$ cat src/rtl/activation_lut_loader.sv
// Writable breakpoint table for the activation interpolator: a valid/ready
// load port fills 2^ADDR_W+1 signed samples, and a zero-latency read port serves {base, next_data}.
module activation_lut_loader #(
  parameter int ADDR_W = 4,
  parameter int DATA_W = 8
) (
  input  logic                     clk,
  input  logic                     rst,
  input  logic                     load_start,
  input  logic                     load_valid,
  input  logic signed [DATA_W-1:0] load_data,
  output logic                     load_ready,
  output logic                     load_done,
  output logic                     table_valid,
  input  logic        [ADDR_W-1:0] address,
  output logic signed [DATA_W-1:0] base,
  output logic signed [DATA_W-1:0] next_data
);

  localparam int DEPTH = (1 << ADDR_W) + 1;
  localparam logic [ADDR_W:0] LAST = (ADDR_W + 1)'(DEPTH - 1);

  typedef enum logic [1:0] {IDLE, LOAD, DONE} state_t;

  state_t                   state, state_next;
  logic [ADDR_W:0]          count, count_next;
  logic                     table_valid_next;
  logic                     wr_en;
  logic signed [DATA_W-1:0] lut [DEPTH];
  logic [ADDR_W:0]          rd_addr, rd_addr_next;

  // NOTE: every signal driven here gets a default first, so no path through
  // the case statement can leave one unassigned and infer a latch.
  always_comb begin
    state_next       = state;
    count_next       = count;
    table_valid_next = table_valid;
    wr_en            = 1'b0;
    load_done        = 1'b0;
    unique case (state)
      IDLE: begin
        if (load_start) begin
          state_next       = LOAD;
          count_next       = '0;
          table_valid_next = 1'b0;
        end
      end
      LOAD: begin
        // A restart wins over a coincident sample; the sample is dropped.
        if (load_start) begin
          count_next = '0;
        end else if (load_valid && load_ready) begin
          wr_en      = 1'b1;
          count_next = count + 1'b1;
          if (count == LAST) begin
            state_next       = DONE;
            table_valid_next = 1'b1;
          end
        end
      end
      DONE: begin
        load_done  = 1'b1;
        state_next = IDLE;
      end
      default: state_next = IDLE;
    endcase
  end

  // NOTE: sequential state uses non-blocking assignments so every register
  // samples the pre-edge values, independent of statement order.
  always_ff @(posedge clk) begin
    if (rst) begin
      state       <= IDLE;
      count       <= '0;
      load_ready  <= 1'b0;
      table_valid <= 1'b0;
    end else begin
      state       <= state_next;
      count       <= count_next;
      load_ready  <= (state_next == LOAD);
      table_valid <= table_valid_next;
    end
  end

  // NOTE: the table is a small register file, not a RAM macro, so it can and
  // does take the synchronous reset; no stale data survives a reset.
  always_ff @(posedge clk) begin
    if (rst) begin
      for (int i = 0; i < DEPTH; i++) lut[i] <= '0;
    end else if (wr_en) begin
      lut[count] <= load_data;
    end
  end

  // One extra address bit so address+1 reaches entry 16 instead of wrapping.
  assign rd_addr      = {1'b0, address};
  assign rd_addr_next = rd_addr + 1'b1;

  assign base      = table_valid ? lut[rd_addr]      : '0;
  assign next_data = table_valid ? lut[rd_addr_next] : '0;

endmodule
$ cat config.mk
export PLATFORM = asap7
export DESIGN_NAME = activation_lut_loader
export DESIGN_NICKNAME = d
export VERILOG_FILES = /design/src/rtl/activation_lut_loader.sv
export SDC_FILE = /design/constraint.sdc
export NUM_CORES = 1
export LEC_CHECK = 0
export BUFFER_PORTS_ARGS = -buffer_cell BUFx2_ASAP7_75t_R
export CAP_MARGIN = 20
export CORE_ASPECT_RATIO = 1.25
export CORE_UTILIZATION = 60
export CORNER = BC
export CTS_BUF_LIST = BUFx8_ASAP7_75t_R
export CTS_CLUSTER_DIAMETER = 20
export DETAILED_ROUTE_END_ITERATION = 7
export GPL_TIMING_DRIVEN = 0
export PLACE_DENSITY = 0.8
export SLEW_MARGIN = 20
export SYNTH_ARGS = -nofsm -noshare
export SYNTH_HDL_FRONTEND = slang
export SYNTH_SLANG_ARGS = --single-unit
export TNS_END_PERCENT = 50
$ cat constraint.sdc
# times in ps, capacitances in fF
create_clock -name clk -period 360 [get_ports clk]
set_input_delay 0 -clock clk [delete_from_list [all_inputs] [get_ports clk]]
set_output_delay 0 -clock clk [all_outputs]
set_load 0.5 [all_outputs]
==> results.cfg, run 1 <==
[outcome]
outcome = finished, final reports clean

[clocking]
path_clk_slew_ps = 15
ctsHoldBuffers = 33
clock_sinks = 144
post-cts-setup-buffers = 0
htreeDepth = 4
clkLatencyLatePin_ps = 53
cts_tree = built
ctsResizeCount = 0
clockBufferDepth = 2
clockRootBuffer = BUFx8
cts_buffers = 17

[detailed_routing]
viasPerCell = 8.48
vias = 10400
m4_length_um = 559
drt-total-wl_um = 3610
dr.pass1.iters = 4
drc = 0
wl_m2_um = 1150
topRoutingLayerUsed = M6
drt_iter0_drc = 327
m3_length_um = 1770
wl_per_cell_um = 2.95
ant_nets = 0

[finish]
drive_gt1_frac = 0.388
final_common_cell = DFFHQNx1
antennaDiodeCount = 0
nFillCells = 1145
most-common-layout-cells = DFFHQNx1 (144), BUFx2 (123), OA21x2 (108)
area_growth_pct = 9.67
final_util = 0.668
fin_cells = 1222
nets = 1105

[timing]
fmax_mhz = 4530
hold_viol = 0
fin_ws_ps = 139
rsz0062_at_grt = no
tightest_slew_ps = 69.5
fin_skew_ps = 6.24
period_share = 0.613
maxSlewViolCount = 0
layout_min_cycle_time_ps = 221
fin_setup_tns_ps = 0
slew_headroom = 0.783
finalSetupViolations = 0

[yosys]
synthArstFlopShare = 0
yosysTopAreaCell = DFFHQNx1
synth_area_per_cell_um2 = 0.127
synth_seq_cells = 144
synth_area_um2 = 128
synth.top_cell.area_share = 0.327
synthCells = 1013
ys_warn_count = 1
synth_ff_type = DFFHQNx1
yosys.cell_types.count = 40
synthTopCellsByArea = DFFHQNx1 (33%), OAI21x1 (9.5%), OA21x2 (8.6%), AO21x1 (6.5%), NAND2x1 (5.6%)
synth_nets = 1029
yosysSeqAreaShare = 0.327

[power_and_ir_drop]
p_leak_nw = 94.4
p_per_area_mw_per_mm2 = 9290
ir_drop_mv = 3.72
power_w = 0.00131

[worst_setup_path]
crit_start = state[0]
crit_arrival_ps = 263
rr_startpoint = state[0]
critPathKind = reg2reg
crit_required_ps = 402
cp-end-kind = flop
startpoint_type = flop
worstPathMaxFanout = 10

[global_route]
grt_pass1_vias = 9160
gr-usage-all-layers = 0.157
grt_max_degree = 17
grt_overflow = 0
grt_pass1_wl_um = 5290

[worst_hold_path]
min_from = load_data[2]
hp-class = in2reg

[floorplan]
die_h_um = 18.4
die_x_um = 15.1
initial_core_util = 0.609
num_rows = 60
core_um2 = 211
dieArea_um2 = 277
ioPinCount = 35

[placed_design]
place_inst = 1156
io_buffer_count = 23
dp_hpwl_um = 2690
gp_congestion = 0.671
pre_cts_ws_ps = 150

[flow_run]
drv_cap = 0
[path summary, 6_finish.rpt]
kind,to,slack (ps),depth (start not counted)
setup / recovery,lut[8][7],139,7
setup reg to reg,lut[8][7],139,7
hold reg to reg,count[4],46,1
hold / removal,lut[16][2],1,4
[synthesized netlist by cell type, types with 17 or more instances]
library cell	instances
OA21x2	108
AND3x1	17
AND2x2	32
INVx1	70
DFFHQNx1	144
BUFx3	18
OA211x2	57
NOR3x1	42
AO21x1	95
OAI21x1	105
BUFx2	66
NAND2x1	82
OR3x1	39
[area by class of cell]
cell class	instances	area, um^2	area share
inverter	75	3.37	0.0239
clock inverter	15	1.79	0.0127
sequential	144	42.0	0.298
tap	120	3.50	0.0248
clock buffer	17	2.97	0.0211
buffer	104	9.19	0.0652
multi-input combinational	690	73.9	0.525
timing repair buffer	57	4.16	0.0295
[critical path, stage by stage (launching register included)]
cell	delay, ps
DFFHQNx1	53
NOR2x1	22
AND5x2	46
NAND2x2	24
BUFx4f	25
OAI21x1	7
OA21x2	17
BUFx2	12
[cells by family (layout without fill, tap and decap cells)]
group / Yosys count / in the layout / share of synthesized area
AND/OR/NAND/NOR: 277 / 277 / 0.227
XOR/XNOR: 1 / 1 / 0.00125
AO/OA/AOI/OAI: 412 / 412 / 0.347
flip-flops: 144 / 144 / 0.327
buffers and inverters: 179 / 268 / 0.0977
[state kept, by name (all words and copies together) (netlist names)]
name / flops
lut: 136
count: 5
state: 2
table_valid: 1
[where the power goes]
group | leakage [nW] | switching (W) | internal (W)
clock | 3.63 | 0.000275 | 0.000241
sequential | 23.8 | 0.00000220 | 0.000605
combinational | 67.0 | 0.000111 | 0.0000743
[routing by layer]
metal / track usage / vias up
M1: - / 3752
M2: 0.350 / 5590
M3: 0.321 / 917
M4: 0.0497 / 98
M5: 0.0429 / 10
M6: 0 / 0
M7: 0 / -
[stage by stage]
step | instance area, um^2 | hold slack (ps)
4_1_cts | 141 | 0.672
5_1_grt | 141 | 1.21
6_report | 141 | 0.982
3_3_place_gp | 134 | 27.4
3_5_place_dp | 134 | 27.6
2_1_floorplan | 128 | 12.1
Note: power is estimated with default switching activity, not from simulation.
==> run 2: changes to the inputs <==
ABC_AREA = 1   (was default)
clock period = 210 ps   (was 360 ps; I/O delays follow)
==> run 2 against run 1 <==
- global-route usage down 0.45 points
- die area up 10%
- utilization down 0.28 points
- clock power up 78%
- synthesized area up 11%
- routed wire length up 5.3%
- non-clock buffer count up 6
- register-to-register slack worse by 140 ps
- sequential share of layout area down 1.9 points
- critical path depth unchanged
- critical endpoint is now lut[14][1]
- largest cell class unchanged
- largest power group unchanged
==> results.cfg, run 2 <==
[floorplan]
ioPinCount = 35
die_h_um = 19.3
core_um2 = 234
num_rows = 63
initial_core_util = 0.611
die_x_um = 15.8
dieArea_um2 = 305

[power_and_ir_drop]
p_leak_nw = 94.3
ir_drop_mv = 8.73
p_per_area_mw_per_mm2 = 15000

[timing]
hold_viol = 0
fmax_mhz = 4820
fin_skew_ps = 4.35
rsz0062_at_grt = no
period_share = 0.987
layout_min_cycle_time_ps = 207
slew_headroom = 0.726
tightest_slew_ps = 87.6
finalSetupViolations = 0
fin_setup_tns_ps = 0
maxSlewViolCount = 0

[clocking]
path_clk_slew_ps = 16
clockRootBuffer = BUFx8
clockBufferDepth = 2
post-cts-setup-buffers = 0
clock_sinks = 149
cts_buffers = 17
clkLatencyLatePin_ps = 50
cts_tree = built
htreeDepth = 4

[finish]
final_util = 0.665
drive_gt1_frac = 0.253
nFillCells = 1224
area_growth_pct = 8.84
fin_cells = 1297
nets = 1174
largest_reg_flops = 141
most-common-layout-cells = OAI21x1 (176), DFFHQNx1 (149), NAND3x1 (125)
top_regs = lut x141, count x5, state x2
regMostFlops = lut
antennaDiodeCount = 0
multi_input_area_um2 = 87.1
seq_area_um2 = 43.4
final_common_cell = OAI21x1

[worst_setup_path]
critPathKind = reg2reg
worstPathMaxFanout = 10
startpoint_type = flop
crit_arrival_ps = 246
cp-end-kind = flop
crit_required_ps = 248

[yosys]
synth_nets = 1102
synth_seq_cells = 149
yosysTopAreaCell = DFFHQNx1
synth_comb_area_leader = compound AO/OA/AOI/OAI gates
synth-adder-area-share = 0
ys_warn_count = 1
yosys.cell_types.count = 33
synth.top_cell.area_share = 0.303
synth_common_cells = OAI21x1 (176), DFFHQNx1 (149), NAND3x1 (125)
synthCells = 1086
synthMostInstantiatedCell = OAI21x1
synth_area_um2 = 143
synthArstFlopShare = 0
synth_ff_type = DFFHQNx1
synthSimpleGateAreaFrac = 0.268
synth-xor-area-share = 0.00224
synth_area_per_cell_um2 = 0.132
yosysSeqAreaShare = 0.303
synth_compound_area_frac = 0.339
synthTopCellsByArea = DFFHQNx1 (30%), OAI21x1 (14%), NAND3x1 (14%), AOI21x1 (6.7%), NOR2x1 (5.4%)

[global_route]
grt_pass1_vias = 9270
grt_overflow = 0
grt_pass1_wl_um = 5490
grt_max_degree = 17
gr-usage-all-layers = 0.152

[detailed_routing]
wl_per_cell_um = 2.93
ant_nets = 0
drt_iter0_drc = 214
vias = 10500
drt-total-wl_um = 3800
dr.pass1.iters = 4
viasPerCell = 8.09
drc = 0

[placed_design]
place_inst = 1236
io_buffer_count = 24
dp_hpwl_um = 2840
gp_congestion = 0.626

[outcome]
outcome = finished, final reports clean

[worst_hold_path]
hp-class = in2reg

[flow_run]
drv_cap = 0
[run 2: cell types whose count changed after synthesis, moves of 14 or more]
cell	delta
OR3x1	-39
NOR2x1	+72
AO21x1	-14
NOR3x1	-42
OA211x2	-55
NAND3x1	+124
BUFx3	+26
OAI22x1	+27
INVx1	-19
OA21x2	-58
AND4x1	-15
OAI21x1	+71
AOI21x1	+77
[run 2: cell type report]
type                       instances  share of cell area
multi-input combinational        765               0.559
sequential                       149               0.279
timing repair buffer              53              0.0248
buffer                           114              0.0634
inverter                          58              0.0175
tap                              126              0.0236
clock buffer                      17              0.0191
clock inverter                    15              0.0137
[run 2: worst max-delay path: stages, from the launching register on]
cell      delay (ps)
DFFHQNx1          52
INVx3             14
AND3x2            27
AND3x1            19
BUFx3             21
BUFx3             30
NAND3x1           13
OAI21x1            8
[run 2: kinds of logic (layout without fill, tap and decap cells)]
kind of cell / after synthesis / count (layout)
simple gates: 331 / 331
compound gates: 432 / 432
xor+xnor: 2 / 2
flops: 149 / 149
buf+inv: 172 / 257
[run 2: worst paths after layout]
kind / from / end / slack, ps / cells after the start
max: state[0] / lut[14][1] / 3 / 7
min: load_data[2] / lut[7][2] / 5 / 5
max reg2reg: state[0] / lut[14][1] / 3 / 7
min reg2reg: lut[11][6] / lut[11][6] / 35 / 1
[run 2: timing repair]
| item | CTS | global route |
|---|---|---|
| hold buffers | 29 | 0 |
| gates resized for setup | 0 | 1 |
| endpoints found under the setup margin | 0 | 1 |
| hold endpoints to repair | 68 | 0 |
[run 2: power by group]
group          leakage, nW  internal, W  switching, W
clock                 3.77     0.000419      0.000497
sequential            24.4      0.00107    0.00000252
combinational         66.1     0.000115      0.000236
[run 2: metrics by stage]
| stage | setup WS [ps] | hold slack [ps] | power [W] | cell area [um^2] |
|---|---|---|---|---|
| after global routing | 1.26 | 2.97 | 0.00237 | 156 |
| after CTS | 0.768 | 1.79 | 0.00233 | 156 |
| final | 2.69 | 5.14 | 0.00234 | 156 |
| after floorplan | 25.5 | 13.8 | 0.00139 | 143 |
| after detailed placement | 10.1 | 33.1 | 0.00144 | 149 |
| after global placement | 10.4 | 32.3 | 0.00144 | 149 |
[run 2: per-layer routing]
| metal | track usage | wire, um | up-vias |
|---|---|---|---|
| M7 | 0.00393 | 11 | - |
| M6 | 0.00375 | 12 | 4 |
| M5 | 0.0351 | 98 | 7 |
| M4 | 0.0407 | 441 | 86 |
| M3 | 0.327 | 1980 | 723 |
| M2 | 0.330 | 1250 | 5819 |
| M1 | - | - | 3856 |
==> run 3: changes to the inputs <==
BUFFER_PORTS_ARGS = -buffer_cell BUFx3_ASAP7_75t_R   (was -buffer_cell BUFx2_ASAP7_75t_R)
CELL_PAD_IN_SITES_DETAIL_PLACEMENT = 1   (was default)
CELL_PAD_IN_SITES_GLOBAL_PLACEMENT = 2   (was default)
CORE_UTILIZATION = 43   (was 60)
PLACE_DENSITY = default   (was 0.8)
PLACE_DENSITY_LB_ADDON = 0.1   (was default)
==> run 3 against run 2 <==
- final area up 0.29%
- total power down 0.27%
- die area up 35%
- utilization down 19 points
- worst setup slack better by 4.1 ps
- critical path type unchanged
==> results.cfg, run 3 (same netlist as run 2, synthesis figures left out) <==
[outcome]
outcome = finished, final reports clean

[detailed_routing]
m3_length_um = 2340
ant_nets = 0
drt-total-wl_um = 4560
dr.pass1.iters = 4
viasPerCell = 8.03
drc = 0
wl_m2_um = 1860
wl_per_cell_um = 3.46
m4_length_um = 301
drt_iter0_drc = 155
vias = 10600

[finish]
nFillCells = 2153
most-common-layout-cells = OAI21x1 (176), DFFHQNx1 (147), NAND3x1 (125)
multi_input_area_um2 = 87.2
largest_reg_flops = 141
seq_area_um2 = 43.5
regMostFlops = lut
top_regs = lut x141, count x5, state x2
area_growth_pct = 9.15
antennaDiodeCount = 0
drive_gt1_frac = 0.252
final_common_cell = OAI21x1
nets = 1173

[timing]
fin_skew_ps = 4.70
fin_setup_tns_ps = 0
layout_min_cycle_time_ps = 203
fmax_mhz = 4920
fin_ws_ps = 6.83
slew_headroom = 0.721
maxSlewViolCount = 0
hold_viol = 0
finalSetupViolations = 0
rsz0062_at_grt = no
period_share = 0.967
tightest_slew_ps = 89.1

[clocking]
path_clk_slew_ps = 14
clockRootBuffer = BUFx8
cts_buffers = 17
clock_sinks = 149
cts_tree = built
clkLatencyLatePin_ps = 51
clockBufferDepth = 2
htreeDepth = 4

[power_and_ir_drop]
power_w = 0.00233
p_per_area_mw_per_mm2 = 14900
ir_drop_mv = 5.56
p_leak_nw = 95.3

[placed_design]
gp_congestion = 0.629
io_buffer_count = 24
dp_hpwl_um = 3400
pre_cts_ws_ps = 4.67

[floorplan]
dieArea_um2 = 410
die_x_um = 18.3
num_rows = 75
die_h_um = 22.4
core_um2 = 329
initial_core_util = 0.435
ioPinCount = 35

[worst_setup_path]
crit_required_ps = 252
crit_arrival_ps = 245
reg2reg_depth = 7
cp_cell_sequence = INVx3 > AND3x2 > AND3x1 > BUFx3 > BUFx4f > NAND3x1 > OAI21x1
critPathKind = reg2reg
worstPathMaxFanout = 10
reg2reg_slack_ps = 7
crit_family = buffers and inverters
rr_startpoint = state[0]
worst_r2r_endpoint = lut[12][7]
cp_slowest_stage_delay_ps = 51
worst-path-buf-inv = 3
cp-end-kind = flop
slowest_stage = DFFHQNx2
startpoint_type = flop

[global_route]
grt_pass1_vias = 9515
gr-usage-all-layers = 0.135
grt_overflow = 0
grt_max_degree = 17
grt_pass1_wl_um = 6460

[flow_run]
drv_cap = 0

[worst_hold_path]
hold_depth = 5
min_from = load_data[5]
hp-class = in2reg
hold_end = lut[7][5]
## run 3: cell types whose count changed in the layout (fill, tap and decap cells not counted), moves of 2 or more
cell / delta
BUFx3: +23
DFFHQNx1: -2
BUFx8: +2
INVx5: -2
BUFx4f: +2
DFFHQNx2: +2
CKINVDCx5p33: -2
BUFx2: -27
INVx1: +2
INVx2: +2
## run 3: repair_timing
action                                  CTS  global route
hold buffers                             26             0
cloned                                    0             0
hold endpoints to repair                 68             0
resized for setup                         1             8
endpoints found under the setup margin    1            42
setup buffers                             0             3
pin swaps                                 0             2
## run 3: worst max path at each step
stage	startpoint	end	slack, ps	depth (start not counted)
after floorplan	state[0]	lut[13][1]	26	8
after global placement	state[0]	lut[1][1]	4	8
after detailed placement	state[0]	lut[1][1]	5	8
after CTS	state[0]	lut[1][3]	3	8
after global routing	state[0]	lut[2][7]	0.8	7
final	state[0]	lut[12][7]	7	7
## run 3: metal layers
layer	share of wire	GRT usage	vias to the layer above
M1	-	-	3854
M2	0.41	0.314	6217
M3	0.51	0.287	487
M4	0.066	0.0279	46
M5	0.013	0.0220	2
M6	0.00044	0	0
M7	0	0	-
## run 3: cell type report
cell class,instances,area share
inverter,58,0.0174
sequential,149,0.278
tap,150,0.0280
clock inverter,13,0.00653
buffer,113,0.0634
clock buffer,19,0.0213
timing repair buffer,53,0.0272
multi-input combinational,765,0.558
## run 3: metrics by stage
step / area [um^2] / std cells / util / hold slack, ps
6_report: 156 / 1320 / 0.475 / 8.20
5_1_grt: 156 / 1320 / 0.475 / 7.21
4_1_cts: 156 / 1318 / 0.474 / 4.32
3_5_place_dp: 150 / 1260 / 0.455 / 31.3
3_3_place_gp: 150 / 1260 / 0.455 / 31.0
2_1_floorplan: 143 / 1086 / - / 13.8
## run 3: report_power, final
part	switching [W]	total, W	internal, W
Combinational	0.000246	0.000362	0.000116
Clock	0.000457	0.000897	0.000440
Sequential	0.00000246	0.00107	0.00107
## run 3: worst min-delay path, delay by kind of cell
kind	cells	cell delay, ps
AOI/OAI and AO/OA	1	6
buffers and inverters	3	48
and+or+nand+nor	1	16
